==> config.mk <==
export PLATFORM = ihp-sg13g2
export DESIGN_NAME = mem64_arbiter
export DESIGN_NICKNAME = d
export VERILOG_FILES = /design/src/rtl/mem64_arbiter.sv
export SDC_FILE = /design/constraint.sdc
export NUM_CORES = 1
export LEC_CHECK = 0
export BUFFER_PORTS_ARGS = -buffer_cell sg13g2_buf_2
export CORE_AREA = 17 17 244 247
export CTS_CLUSTER_DIAMETER = 30
export DETAILED_ROUTE_END_ITERATION = 10
export DIE_AREA = 0 0 261 264
export PLACE_DENSITY = 0.79
export SYNTH_ARGS = -nofsm -noshare
export SYNTH_HDL_FRONTEND = slang
export SYNTH_SLANG_ARGS = --single-unit
==> constraint.sdc <==
create_clock -name clk -period 4.63 [get_ports clk]
set_input_delay 0.2315 -clock clk [delete_from_list [all_inputs] [get_ports clk]]
set_output_delay 0.2315 -clock clk [all_outputs]
set_load 0.01 [all_outputs]
==> src/rtl/mem64_arbiter.sv <==
// Two-port round-robin arbiter in front of the single-port 64-bit data memory,
// with range checking and halt sequencing. Optional counters: MEM64_ARB_STATS_EN.
module mem64_arbiter #(
   parameter logic [63:0] ADDR_MASK = 64'hf8,
   parameter int          CNT_W     = 16
) (
   input  logic             clk,
   input  logic             reset,
   input  logic             req0,
   input  logic             req1,
   input  logic             we0,
   input  logic             we1,
   input  logic [63:0]      addr0,
   input  logic [63:0]      addr1,
   input  logic [63:0]      wdata0,
   input  logic [63:0]      wdata1,
   output logic             gnt0,
   output logic             gnt1,
   output logic             rvalid0,
   output logic             rvalid1,
   output logic [63:0]      rdata0,
   output logic [63:0]      rdata1,
   output logic             rerr0,
   output logic             rerr1,
   input  logic             halt_in,
   output logic             mem_we,
   output logic             mem_halt,
   output logic [63:0]      mem_addr,
   output logic [63:0]      mem_wdata,
   input  logic [63:0]      mem_rdata,
   output logic [CNT_W-1:0] stat_gnt0,
   output logic [CNT_W-1:0] stat_gnt1,
   output logic [CNT_W-1:0] stat_conflict
);

   localparam logic [1:0] IDLE   = 2'd0;
   localparam logic [1:0] ACCESS = 2'd1;
   localparam logic [1:0] HALTED = 2'd2;

   logic [1:0]  state_reg;
   logic        rr_reg;
   logic        halt_pend_reg;
   logic        id_reg;
   logic        we_reg;
   logic        oor_reg;
   logic [63:0] addr_reg;
   logic [63:0] wdata_reg;

   logic        both_req;
   logic        any_req;
   logic        win_next;
   logic        start;
   logic        in_access;
   logic [63:0] sel_addr;
   logic [63:0] sel_wdata;
   logic        sel_we;
   logic [1:0]  rvalid_reg;
   logic [1:0]  rerr_reg;
   logic [63:0] rdata_reg [2];

   assign both_req = req0 & req1;
   assign any_req  = req0 | req1;
   // With a single requester it wins outright; on conflict the rr pointer decides.
   assign win_next  = both_req ? rr_reg : req1;
   assign start     = (state_reg == IDLE) && !halt_pend_reg && any_req;
   assign in_access = (state_reg == ACCESS);
   assign sel_addr  = win_next ? addr1  : addr0;
   assign sel_wdata = win_next ? wdata1 : wdata0;
   assign sel_we    = win_next ? we1    : we0;

   always_ff @(posedge clk or posedge reset) begin
      if (reset) begin
         state_reg     <= IDLE;
         rr_reg        <= 1'b0;
         halt_pend_reg <= 1'b0;
         id_reg        <= 1'b0;
         we_reg        <= 1'b0;
         oor_reg       <= 1'b0;
         addr_reg      <= '0;
         wdata_reg     <= '0;
      end else begin
         halt_pend_reg <= halt_pend_reg | halt_in;
         case (state_reg)
            IDLE: begin
               if (halt_pend_reg) begin
                  state_reg <= HALTED;
               end else if (any_req) begin
                  id_reg    <= win_next;
                  we_reg    <= sel_we;
                  addr_reg  <= sel_addr;
                  wdata_reg <= sel_wdata;
                  oor_reg   <= |(sel_addr & ~ADDR_MASK);
                  state_reg <= ACCESS;
               end
            end
            ACCESS: begin
               rr_reg    <= ~id_reg;
               state_reg <= IDLE;
            end
            HALTED:  state_reg <= HALTED;
            default: state_reg <= IDLE;
         endcase
      end
   end

   // Per-port completion registers; rdata holds until that port's next completion.
   generate
      for (genvar gi = 0; gi < 2; gi++) begin : g_port
         logic done;
         assign done = in_access && (id_reg == 1'(gi));
         always_ff @(posedge clk or posedge reset) begin
            if (reset) begin
               rvalid_reg[gi] <= 1'b0;
               rerr_reg[gi]   <= 1'b0;
               rdata_reg[gi]  <= '0;
            end else begin
               rvalid_reg[gi] <= done;
               rerr_reg[gi]   <= done && oor_reg;
               if (done) begin
                  rdata_reg[gi] <= (!we_reg && !oor_reg) ? mem_rdata : 64'd0;
               end
            end
         end
      end
   endgenerate

   assign gnt0      = in_access && !id_reg;
   assign gnt1      = in_access && id_reg;
   assign rvalid0   = rvalid_reg[0];
   assign rvalid1   = rvalid_reg[1];
   assign rerr0     = rerr_reg[0];
   assign rerr1     = rerr_reg[1];
   assign rdata0    = rdata_reg[0];
   assign rdata1    = rdata_reg[1];
   assign mem_we    = in_access && we_reg && !oor_reg;
   assign mem_halt  = (state_reg == HALTED);
   assign mem_addr  = addr_reg;
   assign mem_wdata = wdata_reg;

`ifdef MEM64_ARB_STATS_EN
   logic [CNT_W-1:0] cnt_gnt0_reg;
   logic [CNT_W-1:0] cnt_gnt1_reg;
   logic [CNT_W-1:0] cnt_conflict_reg;

   always_ff @(posedge clk or posedge reset) begin
      if (reset) begin
         cnt_gnt0_reg     <= '0;
         cnt_gnt1_reg     <= '0;
         cnt_conflict_reg <= '0;
      end else begin
         if (gnt0) cnt_gnt0_reg <= cnt_gnt0_reg + 1'b1;
         if (gnt1) cnt_gnt1_reg <= cnt_gnt1_reg + 1'b1;
         if (start && both_req) cnt_conflict_reg <= cnt_conflict_reg + 1'b1;
      end
   end

   assign stat_gnt0     = cnt_gnt0_reg;
   assign stat_gnt1     = cnt_gnt1_reg;
   assign stat_conflict = cnt_conflict_reg;
`else
   assign stat_gnt0     = '0;
   assign stat_gnt1     = '0;
   assign stat_conflict = '0;
`endif

endmodule

==> ihp-sg13g2_excerpts/config.mk <==
# From ihp-sg13g2/config.mk (excerpt)
# A value set with ?= is a default, which the design's own settings replace.
export DONT_USE_CELLS += \
sg13g2_lgcp_1 \
sg13g2_sighold \
sg13g2_slgcp_1 \
sg13g2_dfrbp_2
export CORE_MARGIN ?= 17.5
export PLACE_DENSITY ?= 0.65
export MIN_ROUTING_LAYER    ?= Metal2
export MAX_ROUTING_LAYER    ?= Metal5
==> ihp-sg13g2_excerpts/tech.lef <==
# From ihp-sg13g2/lef/sg13g2_tech.lef (excerpt)
LAYER Metal2
  TYPE ROUTING ;
  DIRECTION VERTICAL ;
  PITCH 0.48 ;
  WIDTH 0.20 ;
END Metal2
LAYER Metal3
  TYPE ROUTING ;
  DIRECTION HORIZONTAL ;
  PITCH 0.42 ;
  WIDTH 0.20 ;
END Metal3
LAYER Metal4
  TYPE ROUTING ;
  DIRECTION VERTICAL ;
  PITCH 0.48 ;
  WIDTH 0.20 ;
END Metal4
LAYER Metal5
  TYPE ROUTING ;
  DIRECTION HORIZONTAL ;
  PITCH 0.42 ;
  WIDTH 0.20 ;
END Metal5
# From ihp-sg13g2/lef/sg13g2_stdcell.lef (excerpt)
SITE CoreSite
  CLASS CORE ;
  SIZE 0.48 BY 3.78 ;
END CoreSite
==> ihp-sg13g2_excerpts/setRC.tcl <==
# From ihp-sg13g2/setRC.tcl (excerpt)
# kohm/um and pF/um, for estimates until the routed wires are extracted.
set_layer_rc -layer Metal2 -resistance 2.53519E-03 -capacitance 1.69121E-04
set_layer_rc -layer Metal3 -resistance 1.54329E-03 -capacitance 1.82832E-04
set_layer_rc -layer Metal4 -resistance 6.31424E-04 -capacitance 1.66454E-04
set_layer_rc -layer Metal5 -resistance 6.84051E-04 -capacitance 8.57431E-05
set_wire_rc -signal -resistance 2.07259E-03 -capacitance 1.73072E-04
set_wire_rc -clock -resistance 2.48603E-03 -capacitance 1.44812E-04
==> ihp-sg13g2_excerpts/cells.lib <==
/* Excerpt of the cell library that the flow read, with its values unchanged. Cells: for some kinds
   of gate, the type with the most instances after synthesis of the first run. Some cells of the
   worst setup path after synthesis of the first run are included. Some of that path's arcs have
   their delay table, with only the index points near the path's slews and loads. Where several
   tables fit an arc's edges, the slowest sets its delay; tables that set no delay on this path are
   left out. Further tables are examples, with their first few index points only. Everything else is
   left out. */
/* ihp-sg13g2/lib/sg13g2_stdcell_typ_1p20V_25C.lib */
library (sg13g2_stdcell_typ_1p20V_25C) {
  delay_model : table_lookup;
  capacitive_load_unit (1,pf);
  leakage_power_unit : "1pW";
  time_unit : "1ns";
  voltage_unit : "1V";
  nom_temperature : 25;
  nom_voltage : 1.2;
  operating_conditions (sg13g2_stdcell_typ_1p20V_25C) {
    process : 1;
    temperature : 25;
    voltage : 1.2;
  }
  power_lut_template (POWER_7x7ds1) {
    variable_1 : input_transition_time;
    variable_2 : total_output_net_capacitance;
  }
  lu_table_template (TIMING_DELAY_7x7ds1) {
    variable_1 : input_net_transition;
    variable_2 : total_output_net_capacitance;
  }
  power_lut_template (passive_POWER_7x1ds1) {
    variable_1 : input_transition_time;
  }
  cell (sg13g2_and2_1) {
    area : 9.072;
    pin (X) {
      direction : "output";
      function : "(A*B)";
      max_capacitance : 0.3;
      timing () {
        related_pin : "B";
        timing_sense : positive_unate;
        timing_type : combinational;
        cell_rise (TIMING_DELAY_7x7ds1) {
          index_1 ("0.0186, 0.0966");
          index_2 ("0.001, 0.0234");
          values ( \
            "0.0708644, 0.139707", \
            "0.101782, 0.171414" \
          );
        }
      }
    }
    pin (A) {
      direction : "input";
      capacitance : 0.00254256;
      rise_capacitance : 0.00254437;
      fall_capacitance : 0.00254074;
    }
    pin (B) {
      direction : "input";
      capacitance : 0.00253612;
      rise_capacitance : 0.0025895;
      fall_capacitance : 0.00248274;
    }
  }
  cell (sg13g2_buf_1) {
    area : 7.2576;
    cell_leakage_power : 110.317;
    pin (X) {
      direction : "output";
      function : "A";
      max_capacitance : 0.3;
    }
    pin (A) {
      direction : "input";
      capacitance : 0.00226339;
      rise_capacitance : 0.00229273;
      fall_capacitance : 0.00223405;
    }
  }
  cell (sg13g2_buf_16) {
    area : 45.36;
    pin (X) {
      direction : "output";
      function : "A";
      max_capacitance : 4.8;
      timing () {
        related_pin : "A";
        timing_sense : positive_unate;
        timing_type : combinational;
        cell_rise (TIMING_DELAY_7x7ds1) {
          index_1 ("0.0186, 0.0966");
          index_2 ("0.001, 0.3744");
          values ( \
            "0.0559696, 0.129942", \
            "0.09361, 0.168776" \
          );
        }
      }
    }
    pin (A) {
      direction : "input";
      capacitance : 0.0170499;
      rise_capacitance : 0.0173358;
      fall_capacitance : 0.016764;
    }
  }
  cell (sg13g2_buf_8) {
    area : 23.5872;
    pin (X) {
      direction : "output";
      function : "A";
      max_capacitance : 2.4;
      timing () {
        related_pin : "A";
        timing_sense : positive_unate;
        timing_type : combinational;
        cell_rise (TIMING_DELAY_7x7ds1) {
          index_1 ("0.0186, 0.0966, 0.174");
          index_2 ("0.001, 0.1872");
          values ( \
            "0.0558704, 0.128711", \
            "0.0936785, 0.167695", \
            "0.118276, 0.194256" \
          );
        }
      }
    }
    pin (A) {
      direction : "input";
      capacitance : 0.00856578;
      rise_capacitance : 0.00870885;
      fall_capacitance : 0.00842272;
    }
  }
  cell (sg13g2_dfrbpq_1) {
    area : 48.9888;
    cell_leakage_power : 510.516;
    pin (Q) {
      direction : "output";
      function : "IQ";
      max_capacitance : 0.3;
    }
    pin (CLK) {
      direction : "input";
      capacitance : 0.00276968;
      rise_capacitance : 0.00296935;
      fall_capacitance : 0.00253673;
      internal_power () {
        rise_power (passive_POWER_7x1ds1) {
          index_1 ("0.0186, 0.0966, 0.174");
          values ( \
            "0.0110468, 0.0106605, 0.0106869" \
          );
        }
      }
    }
    pin (D) {
      direction : "input";
      capacitance : 0.00141962;
      rise_capacitance : 0.00140953;
      fall_capacitance : 0.00142972;
    }
    pin (RESET_B) {
      direction : "input";
      capacitance : 0.00508666;
      rise_capacitance : 0.00509659;
      fall_capacitance : 0.00507838;
    }
    ff (IQ,IQN) {
      clear : "RESET_B'";
      clocked_on : "CLK";
      next_state : "D";
    }
  }
  cell (sg13g2_mux2_1) {
    area : 18.144;
    cell_leakage_power : 246.339;
    pin (X) {
      direction : "output";
      function : "(!S*A0)+(S*A1)";
      max_capacitance : 0.3;
      timing () {
        related_pin : "A1";
        timing_sense : positive_unate;
        timing_type : combinational;
        cell_fall (TIMING_DELAY_7x7ds1) {
          index_1 ("0.0186, 0.0966, 0.174");
          index_2 ("0.001, 0.0234");
          values ( \
            "0.0969935, 0.171768", \
            "0.128675, 0.204437", \
            "0.152699, 0.230586" \
          );
        }
      }
      timing () {
        related_pin : "S";
        timing_sense : negative_unate;
        timing_type : combinational;
        when : "(A0 * !A1)";
        cell_fall (TIMING_DELAY_7x7ds1) {
          index_1 ("0.0186, 0.0966, 0.174");
          index_2 ("0.001, 0.0234, 0.039");
          values ( \
            "0.138607, 0.204684, 0.240811", \
            "0.171992, 0.237997, 0.274246", \
            "0.193266, 0.259153, 0.295551" \
          );
        }
      }
      internal_power () {
        related_pin : "S";
        rise_power (POWER_7x7ds1) {
          index_1 ("0.0186, 0.0966");
          index_2 ("0.001, 0.0234, 0.039");
          values ( \
            "0.00907677, 0.00945737, 0.00948487", \
            "0.00898543, 0.00934673, 0.00940513" \
          );
        }
      }
    }
    pin (A0) {
      direction : "input";
      capacitance : 0.00278055;
      rise_capacitance : 0.00282301;
      fall_capacitance : 0.00273808;
    }
    pin (A1) {
      direction : "input";
      capacitance : 0.00288461;
      rise_capacitance : 0.0029269;
      fall_capacitance : 0.00284232;
    }
    pin (S) {
      direction : "input";
      capacitance : 0.00505031;
      rise_capacitance : 0.00509659;
      fall_capacitance : 0.00500403;
    }
  }
  cell (sg13g2_nand2_1) {
    area : 7.2576;
    cell_leakage_power : 81.2456;
    pin (Y) {
      direction : "output";
      function : "!(A*B)";
      max_capacitance : 0.3;
    }
    pin (A) {
      direction : "input";
      capacitance : 0.00288593;
      rise_capacitance : 0.00292764;
      fall_capacitance : 0.00284422;
    }
    pin (B) {
      direction : "input";
      capacitance : 0.00297812;
      rise_capacitance : 0.00309603;
      fall_capacitance : 0.0028602;
    }
  }
  cell (sg13g2_nand2b_1) {
    area : 9.072;
    pin (Y) {
      direction : "output";
      function : "!(!A_N*B)";
      max_capacitance : 0.3;
      timing () {
        related_pin : "B";
        timing_sense : negative_unate;
        timing_type : combinational;
        cell_rise (TIMING_DELAY_7x7ds1) {
          index_1 ("0.0186, 0.0966");
          index_2 ("0.001, 0.0234, 0.039");
          values ( \
            "0.0261567, 0.0904872, 0.133911", \
            "0.0523392, 0.133828, 0.178331" \
          );
        }
      }
    }
    pin (A_N) {
      direction : "input";
      capacitance : 0.00224218;
      rise_capacitance : 0.0022721;
      fall_capacitance : 0.00221226;
    }
    pin (B) {
      direction : "input";
      capacitance : 0.00302537;
      rise_capacitance : 0.00314371;
      fall_capacitance : 0.00290704;
    }
  }
  cell (sg13g2_o21ai_1) {
    area : 9.072;
    cell_leakage_power : 126.64;
    pin (Y) {
      direction : "output";
      function : "!((A1+A2)*B1)";
      max_capacitance : 0.3;
    }
    pin (A1) {
      direction : "input";
      capacitance : 0.00337155;
      rise_capacitance : 0.00346418;
      fall_capacitance : 0.00327892;
    }
    pin (A2) {
      direction : "input";
      capacitance : 0.0033406;
      rise_capacitance : 0.00352754;
      fall_capacitance : 0.00315366;
    }
    pin (B1) {
      direction : "input";
      capacitance : 0.00320963;
      rise_capacitance : 0.00329962;
      fall_capacitance : 0.00311964;
    }
  }
}
Word-level counts from Yosys, hierarchy flattened
Cells that the tools add are included.

Flip-flop bits (word level): 267. Input port bits: 327. Output and inout port bits: 312. Logic and storage cells: 44.

Eq/ne operators: 3. Multiplexer cells: 8. Bitwise logic cells: 5. Reductions and logical operators: 14.

Operators by type and width (number): 64-bit two-way mux (3); 59-bit OR reduction (1); 1-bit logical AND (8); 2-bit two-way mux (2); 2-bit case mux with 2 select lines (1); 1-bit zero test (3); 3-bit inequality test (second input constant) (1); 3-bit AND reduction (1); 2-bit by 1-bit == test with 1-bit output (second input constant) (1); 2-bit == test (second input constant) (1); 2-bit zero test (1); 1-bit two-way mux (2); 1-bit inverter (2); 1-bit bitwise OR (2); 1-bit bitwise AND (1).

Longest topological paths before layout
Gate-level depths: netlist of the first run.

Depth after elaboration: 4. Gate-level depth with buffers: 7. Gate-level depth less buffers: 5.

Worst setup path before layout of the first run
OpenSTA, ideal clock, no wires.

Path kind: input -> register. Start point: in req0. End point: reg wdata_reg[0], in the netlist mem_wdata[0]. Library setup time: 122 ps. Arrival: 884 ps. Slack: 3624 ps. Stages on the path: 7. Path buffers: 3. Path through: nand2b_1 and2_1 buf_8 buf_16 buf_8 mux2_1 mux2_1.

Longest elaborated chain between the ends: 3.

RTL lines: from (decl) (RTL line 9) `input logic req0,`; 1-bit bitwise AND (RTL line 61) `assign both_req = req0 & req1;`; 1-bit two-way mux (RTL line 64) `assign win_next = both_req ? rr_reg : req1;`; 64-bit two-way mux (RTL line 68) `assign sel_wdata = win_next ? wdata1 : wdata0;`; to (signal assigned) (RTL line 91) `wdata_reg <= sel_wdata;`; to (decl) (RTL line 47) `logic [63:0] wdata_reg;`.

Parallel ways exist; a longest one is shown, timed or not. A chain may end at the register's enable or synchronous reset.

Worst setup path after layout of the first run
Start point: reg rr_reg. End point: reg addr_reg[12], in the netlist mem_addr[12].

Longest elaborated chain between the ends: 2.

RTL lines: from (decl) (RTL line 41) `logic rr_reg;`; from (signal assigned) (RTL line 97) `rr_reg <= ~id_reg;`; 1-bit two-way mux (RTL line 64); 64-bit two-way mux (RTL line 67) `assign sel_addr = win_next ? addr1 : addr0;`; to (signal assigned) (RTL line 90) `addr_reg <= sel_addr;`; to (decl) (RTL line 46) `logic [63:0] addr_reg;`.

Every way passes these cells.

Use of the excerpt's cells after synthesis of the first run
Cells by type: dfrbpq_1 (number 267, total area 13080.0 um^2); mux2_1 (number 258, total area 4681.2 um^2); nand2_1 (number 195, total area 1415.2 um^2); o21ai_1 (number 129, total area 1170.3 um^2); buf_1 (number 58, total area 420.9 um^2); buf_8 (number 11, total area 259.5 um^2); buf_16 (number 7, total area 317.5 um^2); nand2b_1 (number 3, total area 27.2 um^2); and2_1 (number 2, total area 18.1 um^2); types not in the excerpt (17) (number 104, total area 1039.6 um^2); all cells (number 1034, total area 22429.6 um^2).

Cell delays on the worst setup path before layout of the first run
OpenSTA, ideal clock, no wires.

Path kind: input -> register. Input arrival: 0.2315 ns.

Arcs: nand2b_1 (timing arc B -> Y, transitions fall -> rise, input transition 0.0000 ns, load 0.0057 pF, arc delay 0.0325 ns); and2_1 (timing arc B -> X, transitions rise -> rise, input transition 0.0360 ns, load 0.0087 pF, arc delay 0.1015 ns); buf_8 (timing arc A -> X, transitions rise -> rise, input transition 0.0488 ns, load 0.0405 pF, arc delay 0.0860 ns); buf_16 (timing arc A -> X, transitions rise -> rise, input transition 0.0347 ns, load 0.1215 pF, arc delay 0.0877 ns); buf_8 (timing arc A -> X, transitions rise -> rise, input transition 0.0444 ns, load 0.0488 pF, arc delay 0.0872 ns); mux2_1 (timing arc S -> X, transitions rise -> fall, input transition 0.0385 ns, load 0.0028 pF, arc delay 0.1526 ns); mux2_1 (timing arc A1 -> X, transitions fall -> fall, input transition 0.0343 ns, load 0.0014 pF, arc delay 0.1048 ns).

Arrival: 0.8838 ns. Required time: 4.5082 ns. Slack: 3.6244 ns.

==> results of run 1 <==
cell usage in the layout, fill, tap and decap left out:
cell type and count:
or2_1 2, nor2_1 7, nor4_1 23, a221oi_1 1, buf_16 97, mux2_1 258, o21ai_1 129, nand2b_2 1
nor3_1 11, dlygate4sd3_1 13, nand2_1 195, buf_8 8, a22oi_1 1, inv_1 23, nand2b_1 3, inv_2 17
buf_1 135, or4_1 1, nand3b_1 1, a21o_1 1, and2_1 2, dfrbpq_1 267, nor2b_1 2, nand4_1 8
buf_2 590, inv_4 1, tielo 48
per-layer routing:
layer,track usage,up-vias
Metal1,-,5283
Metal2,0.2774,5187
Metal3,0.2120,232
Metal4,0.001203,6
Metal5,0,-
power by group through the flow:
stage | clock network (W) | logic (W) | registers, W
2_1_floorplan | 0 | 0.000217 | 0.00328
3_3_place_gp | 0 | 0.000489 | 0.00324
3_5_place_dp | 0 | 0.000501 | 0.00324
4_1_cts | 0.00428 | 0.000509 | 0.00323
5_1_grt | 0.00439 | 0.000550 | 0.00324
6_report | 0.00427 | 0.000517 | 0.00323
logic make-up (layout without fill, tap and decap cells):
group / Yosys count / in the layout
AND/OR/NAND/NOR: 256 / 256
flip-flops: 267 / 267
multiplexers: 258 / 258
buffers and inverters: 120 / 884
AO/OA/AOI/OAI: 132 / 132
other: 1 / 48
stage by stage:
| stage | cells | worst slack [ns] | hold slack (ns) |
|---|---|---|---|
| final | 1845 | 2.509 | 0.03615 |
| after global routing | 1845 | 2.409 | 0.01000 |
| after CTS | 1844 | 2.512 | 0.001155 |
| after detailed placement | 1692 | 2.492 | 0.2753 |
| after global placement | 1692 | 2.541 | 0.2706 |
| after floorplan | 1081 | 1.910 | 0.2676 |
critical path: cells and delay by family (launching register included):
kind,cells,cell delay (ns)
buffers and inverters,5,1.18
multiplexers,2,0.34
AND/OR/NAND/NOR,2,0.27
flip-flops,1,0.19
path summary, 6_finish.rpt:
check | startpoint | end | cells past startpoint
setup / recovery | rr_reg | mem_addr[12] | 9
hold / removal | mem_rdata[50] | rdata0[50] | 3
setup reg to reg | rr_reg | mem_addr[12] | 9
hold reg to reg | rdata1[50] | rdata1[50] | 2
max in group asynchronous | reset | rdata1[15] | 8
min in group asynchronous | reset | mem_addr[38] | 2
final cells by class:
type / instances / area (µm²)
timing repair buffer: 738 / 6545
multi-input combinational: 646 / 7916
tie: 48 / 348.4
inverter: 6 / 36.29
fill: 2359 / 18650
clock inverter: 35 / 223.2
clock buffer: 105 / 4589
sequential: 267 / 13080
==> run_results.csv, run 1 <==
group,metric,value,unit
pwr,p_int,0.006626,W
drt,wirelength,66710,µm
critical_path,cp.required,4.89,ns
cells_and_area,fin_nets,2117,
cells_and_area,finalInstanceArea,32740,µm²
global_route,grt_pass1_wl,93810,µm
critical_path,crit_chain,"nand2b_1, and2_1, buf_1, buf_1, buf_1, buf_1, buf_1, mux2_1, mux2_1",
yosys,synth_xor_area_frac,0,
floorplanning,design.core.area,51380,µm²
global_route,grt_pass1_vias,11680,
critical_path,cp-start-kind,"flop",
yosys,netlist_instances,1034,
cells_and_area,diodes,0,
drt,drt_iter0_markers,560,
yosys,ys_seq_area_frac,0.5832,
yosys,yosysTopAreaCell,"dfrbpq_1",
clock_tree,root_buffer,"buf_8",
yosys,synth_cell_types,26,
global_route,grt_usage,0.1210,
yosys,synth_comb_area_leader,"multiplexers",
clock_tree,clkSinkCount,267,
critical_path,r2r_setup_slack,2.51,ns
yosys,muxShareOfSynthArea,0.2087,
yosys,ys.flop_type,"dfrbpq_1",
pwr,powerDensity,244.8,nW/µm²
worst_hold_path,hp-class,"in -> reg",
critical_path,slowest_delay,0.25,ns
global_route,grt_max_degree,17,
timing,worstMarginPinSlew,0.4552,ns
pwr,power.switching,0.001388,W
critical_path,cpMaxStageDelayCell,"buf_1",
drt,ant_nets,0,
timing,maxSlewViolCount,0,
pwr,ir_worst_vdd,3.082,mV
yosys,synthTopCellsByArea,"dfrbpq_1, mux2_1, nand2_1, o21ai_1, buf_1",
global_route,antenna_found_initial,0,
timing,min_period,2.121,ns
pwr,p_leak,1501,nW
cells_and_area,area_delta_synth_final,45.96,%
timing,rsz0062_at_grt,"no",
pwr,fin_total_pwr,0.008015,W
status,violations,"fanout limit",
floorplanning,chipHeight,264,µm
place,dp_hpwl,53770,µm
clock_tree,cts_setup_buffers,0,
clock_tree,cts_tree,"built",
clock_tree,h-tree-depth,4,
yosys,syn_area_per_cell,21.69,µm²
yosys,netlist_area,22430,µm²
cells_and_area,drive_gt1_frac,0.3870,
timing,setup_violations,0,
timing,fmax,471.5,MHz
yosys,synth_top_area_share,0.5832,
drt,route.vias.total,10710,
floorplanning,pin_count,639,
timing,drv_fanout,1,
critical_path,crit_fanout,8,
clock_tree,clk_pin_slew_worst_paths,0.02,ns
place,gp_congestion,0.6739,
timing,fin_skew,0.01278,ns
drt,dr_wl_metal3,32420,µm
drt,drc_errors,0,
pwr,seqPwrFrac,0.403,
floorplanning,die_x,261,µm
drt,highest_layer,"Metal5",
drt,wl_metal4,1408,µm
critical_path,crit_arrival,2.38,ns
yosys,yosysMostFrequentCell,"dfrbpq_1",
clock_tree,insertion_delay,0.39,ns
critical_path,cp_common_cell,"buf_1",
floorplanning,num_rows,60,
floorplanning,initial_core_util,0.4365,
yosys,synth_compound_area_frac,0.05387,
critical_path,endpoint_kind,"flop",
critical_path,crit_type,"reg -> reg",
yosys,yosys.area_share.simple,0.09036,
timing,slew-limit-headroom,0.8185,
drt,drt-metal2-wl,32850,µm
timing,fin_crit_sh,0.4581,
job,drv_cap,0,
pwr,p_comb_frac,0.065,
yosys,netlist_top_cells_count,"dfrbpq_1, mux2_1, nand2_1",
cells_and_area,final_util,0.6371,
status,status,"finished with violations",
timing,finalHoldViolations,0,
drt,routedWlPerCell,36.16,µm
drt,dr.pass1.iters,4,
floorplanning,die-area,68900,µm²
drt,via_per_inst,5.804,
place,port-buffer-count,590,
yosys,yosys_warnings,1,
yosys,synth_seq_cells,267,
clock_tree,clock_path_buffers,3,
clock_tree,postCtsHoldBufs,12,
clock_tree,cts_resized,0,
pwr,clkPwrFrac,0.533,
pwr,p_sw_frac,0.1732,
timing,finalSetupTns,0,ns
clock_tree,cts_buffers,83,
global_route,gr-total-overflow,0,
place,placed_area,27710,µm²
floorplanning,tap_cells,0,
No activity file was read; power rests on OpenSTA's default activity.
==> run 2, diff against run 1 <==
Clock period 4.63 ns to 1.8 ns, I/O delays scaled along.
==> run_results.csv, run 2 (synthesized netlist as in run 1, its figures left out) <==
group,metric,value,unit
timing,finalHoldViolations,0,
critical_path,reg2reg_from,"rr_reg",
critical_path,endpoint_kind,"flop",
clock_tree,root_buffer,"buf_8",
pwr,fin_total_pwr,0.02010,W
global_route,gr-total-overflow,0,
cells_and_area,diodes,0,
cells_and_area,drive_gt1_frac,0.3521,
place,gp_congestion,0.6610,
global_route,grt_max_degree,17,
drt,dr.pass1.iters,5,
floorplanning,initial_core_util,0.4365,
cells_and_area,fin_nets,2384,
worst_hold_path,hp-class,"in -> reg",
timing,maxSlewViolCount,0,
floorplanning,tap_cells,0,
clock_tree,clkSinkCount,267,
critical_path,crit_end,"mem_addr[50]",
pwr,p_leak,1389,nW
clock_tree,insertion_delay,0.40,ns
clock_tree,clk_pin_slew_worst_paths,0.02,ns
worst_hold_path,hp-start,"addr1[17]",
cells_and_area,area_delta_synth_final,62.60,%
global_route,antenna_found_initial,0,
drt,via_per_inst,6.402,
place,dp_hpwl,53540,µm
drt,route.vias.total,13440,
critical_path,cp.required,2.06,ns
timing,finalSetupTns,0,ns
drt,wirelength,87240,µm
drt,routedWlPerCell,41.56,µm
timing,fmax,560.7,MHz
clock_tree,h-tree-depth,4,
drt,ant_nets,0,
cells_and_area,final_cell_mix,"buf_2, dfrbpq_1, dlygate4sd3_1",
global_route,grt_pass1_wl,116900,µm
cells_and_area,fill_cells,1882,
timing,worstMarginPinSlew,0.4921,ns
clock_tree,cts_setup_buffers,0,
timing,fin_skew,0.02266,ns
pwr,powerDensity,551.1,nW/µm²
floorplanning,num_rows,60,
place,port-buffer-count,590,
drt,drc_errors,0,
critical_path,crit_type,"reg -> reg",
critical_path,r2r_cells,7,
timing,drv_fanout,1,
job,drv_cap,0,
floorplanning,pin_count,639,
critical_path,crit_fanout,8,
timing,fin_crit_sh,0.9909,
critical_path,startpoint,"rr_reg",
floorplanning,chipHeight,264,µm
timing,setup_violations,0,
status,status,"finished with violations",
clock_tree,cts_tree,"built",
critical_path,r2r_setup_slack,0.02,ns
clock_tree,cts_buffers,81,
floorplanning,design.core.area,51380,µm²
critical_path,crit_arrival,2.05,ns
cells_and_area,final_common_cell,"buf_2",
drt,drt_iter0_markers,1239,
floorplanning,die-area,68900,µm²
timing,slew-limit-headroom,0.8037,
floorplanning,die_x,261,µm
pwr,ir_worst_vdd,7.723,mV
critical_path,cp-start-kind,"flop",
critical_path,reg2reg_to,"mem_addr[50]",
timing,min_period,1.784,ns
global_route,grt_pass1_vias,13030,
status,violations,"fanout limit",
clock_tree,clock_path_buffers,3,
global_route,grt_usage,0.1527,
-- run 2: changes by cell type in the layout (fill, tap and decap cells not counted), moves of 7 or more --
cell,change
buf_1,-8
dlygate4sd3_1,+247
buf_2,+24
inv_4,+7
inv_1,-9
buf_16,-14
-- run 2: how the worst min path moves through the flow --
stage                    end  depth (start not counted)  slack, ns
3_3_place_gp   halt_pend_reg                          2       0.27
4_1_cts         mem_addr[35]                          3     0.0004
5_1_grt         mem_addr[17]                          3       0.02
6_report        mem_addr[17]                          3       0.02
2_1_floorplan  halt_pend_reg                          1       0.20
3_5_place_dp   halt_pend_reg                          2       0.27
-- run 2: final cells by class --
type                    instances  area [µm²]  share of cell area
clock inverters                33       246.8            0.006766
multi-input cells             646        7918              0.2171
repair buffers               1007       10860              0.2978
tie cells                      48       348.4            0.009552
flip-flops and latches        267       13080              0.3586
inverters                       6       39.92            0.001094
clock buffers                  92        3977              0.1090
-- run 2: timing repair --
action / 4_1_cts / 5_1_grt
hold endpoints to repair: 223 / 14
setup endpoints to repair: 0 / 36
hold buffers: 238 / 22
resized for setup: 0 / 4
-- run 2: per-layer routing --
metal	vias up	GRT usage	wire, µm
Metal1	5823	-	-
Metal5	-	0.0005963	420
Metal2	6597	0.3822	42820
Metal4	44	0.01938	7785
Metal3	973	0.2282	36220
-- run 2: per-stage QoR --
step                      instance area [µm²]  setup WS [ns]    util  cells  hold WS (ns)
after floorplan                         22780         0.3316       -   1081        0.1952
after global placement                  27990         0.4626  0.5447   1713        0.2687
after detailed placement                27990         0.3849  0.5448   1714        0.2671
after CTS                               36100        0.03617  0.7026   2077     0.0003571
after global routing                    36470       -0.02777  0.7098   2099       0.02146
final                                   36470        0.01638  0.7098   2099       0.01982
-- run 2: worst max-delay path, cell delays in order (launching register included) --
cell	delay, ns
dfrbpq_1	0.18
nand2b_1	0.08
and2_2	0.19
buf_1	0.22
buf_1	0.23
mux2_1	0.22
dlygate4sd3_1	0.41
mux2_1	0.13
-- run 2: power breakdown --
| part | switching, W | internal (W) |
|---|---|---|
| sequential | 0.000176 | 0.00815 |
| combinational | 0.000794 | 0.00107 |
| clock | 0.00277 | 0.00714 |
==> run 3, diff against run 2 <==
Settings changed: CTS_BUF_LIST set to sg13g2_buf_8 sg13g2_buf_16, PLACE_DENSITY 0.79 to 0.81.
==> run_results.csv, run 3 (synthesized netlist as in run 1, its figures left out) <==
group,metric,value,unit
timing,fin_skew,0.01990,ns
drt,highest_layer,"Metal5",
global_route,antenna_found_initial,0,
drt,route.vias.total,13280,
critical_path,crit_arrival,2.02,ns
timing,setup_violations,0,
critical_path,r2r_cells,7,
cells_and_area,fin_nets,2390,
cells_and_area,final_util,0.7109,
cells_and_area,final_common_cell,"buf_2",
place,place_inst,1712,
global_route,grt_pass1_wl,119600,µm
timing,finalHoldViolations,0,
critical_path,reg2reg_from,"rr_reg",
floorplanning,pin_count,639,
drt,dr_wl_metal3,35470,µm
pwr,p_comb_frac,0.094,
drt,drt_iter0_markers,1227,
clock_tree,h-tree-depth,4,
critical_path,r2r_setup_slack,0.04,ns
worst_hold_path,whs_endpoint,"mem_wdata[11]",
status,status,"finished with violations",
drt,ant_nets,0,
worst_hold_path,hp-class,"in -> reg",
pwr,seqPwrFrac,0.418,
cells_and_area,drive_gt1_frac,0.3438,
cells_and_area,area_delta_synth_final,62.85,%
drt,via_per_inst,6.322,
critical_path,reg2reg_to,"mem_wdata[62]",
pwr,p_int,0.01631,W
clock_tree,cts_setup_buffers,0,
drt,dr.pass1.iters,5,
status,violations,"fanout limit",
clock_tree,cts_tree,"built",
critical_path,cp.required,2.06,ns
critical_path,crit_buf_inv,3,
timing,worstMarginPinSlew,0.4163,ns
clock_tree,cts_buffers,79,
job,drv_cap,0,
clock_tree,root_buffer,"buf_8",
timing,slew-limit-headroom,0.8340,
cells_and_area,fill_cells,1853,
worst_hold_path,whs_path_depth,3,
global_route,grt_max_degree,17,
critical_path,slowest_delay,0.40,ns
floorplanning,chipHeight,264,µm
worst_hold_path,hp-start,"wdata0[11]",
cells_and_area,final_cell_mix,"buf_2, dlygate4sd3_1, dfrbpq_1",
drt,drt-metal2-wl,42340,µm
pwr,powerDensity,545.7,nW/µm²
drt,drc_errors,0,
global_route,gr-total-overflow,0,
floorplanning,die_x,261,µm
pwr,clkPwrFrac,0.488,
critical_path,crit_fanout,8,
critical_path,cp-start-kind,"flop",
floorplanning,num_rows,60,
pwr,power.switching,0.003618,W
timing,min_period,1.759,ns
place,dp_hpwl,53270,µm
pwr,p_leak,1394,nW
drt,wl_metal4,7656,µm
critical_path,endpoint_kind,"flop",
timing,fin_crit_sh,0.9775,
pwr,p_sw_frac,0.1815,
floorplanning,initial_core_util,0.4365,
floorplanning,design.core.area,51380,µm²
critical_path,cpMaxStageDelayCell,"dlygate4sd3_1",
clock_tree,insertion_delay,0.40,ns
drt,wirelength,85670,µm
floorplanning,tap_cells,0,
place,gp_congestion,0.6488,
floorplanning,die-area,68900,µm²
clock_tree,clock_path_buffers,3,
place,port-buffer-count,590,
pwr,ir_worst_vdd,20.75,mV
cells_and_area,stdcell_count,2100,
clock_tree,clk_pin_slew_worst_paths,0.02,ns
timing,finalSetupTns,0,ns
critical_path,crit_chain,"nand2b_1, and2_2, buf_1, buf_1, mux2_1, dlygate4sd3_1, mux2_1",
pwr,fin_total_pwr,0.01993,W
clock_tree,clkSinkCount,267,
critical_path,crit_type,"reg -> reg",
global_route,grt_pass1_vias,13190,
timing,maxSlewViolCount,0,
timing,fmax,568.4,MHz
timing,whs,0.01477,ns
critical_path,cpLargestDelayFamily,"buffers and inverters",
global_route,grt_usage,0.1573,
drt,routedWlPerCell,40.79,µm
timing,drv_fanout,1,
cells_and_area,diodes,0,
[run 3: worst max-delay path by stage]
stage,from,cells past startpoint,endpoint
final,rr_reg,7,mem_wdata[62]
after global routing,rr_reg,7,mem_wdata[62]
after CTS,rr_reg,7,mem_addr[35]
after detailed placement,state_reg[1],6,mem_addr[42]
after global placement,oor_reg,5,rdata0[5]
after floorplan,reset,1,halt_pend_reg
[run 3: power by group through the flow]
stage          Combinational [W]  Clock (W)  Sequential, W
2_1_floorplan           0.000559          0        0.00839
3_3_place_gp             0.00127          0        0.00834
3_5_place_dp             0.00130          0        0.00834
4_1_cts                  0.00173    0.00963        0.00831
5_1_grt                  0.00195     0.0100        0.00835
6_report                 0.00186    0.00973        0.00833
[run 3: tightest hold or removal path: stages]
cell	delay, ns
buf_2	0.05
mux2_1	0.09
mux2_1	0.09
[run 3: timing repair]
| action | CTS | global route |
|---|---|---|
| endpoints found under the setup margin | 0 | 56 |
| hold buffers | 269 | 1 |
| gates resized for setup | 0 | 5 |
| hold endpoints to repair | 242 | 1 |
[run 3: layout make-up]
cell class,instances,area [µm²],share of cell area
clock inverter,26,186.9,0.005116
sequential,267,13080,0.3581
multi-input combinational,646,7918,0.2168
inverter,6,39.92,0.001093
clock buffer,92,3955,0.1083
timing repair buffer,1015,11000,0.3011
tie,48,348.4,0.009537
[run 3: metal layers]
metal   vias to the layer above  global-route usage
Metal1                     5815                   -
Metal5                        -           0.0008447
Metal4                       23             0.02381
Metal2                     6525              0.4008
Metal3                      914              0.2264
[run 3: metrics by stage]
step | setup WS (ns) | cell area [µm²]
CTS | 0.03169 | 36500
global route | -0.04253 | 36530
finish | 0.04054 | 36530
floorplan | 0.3316 | 22780
global placement | 0.4190 | 27970
detailed placement | 0.3964 | 27970
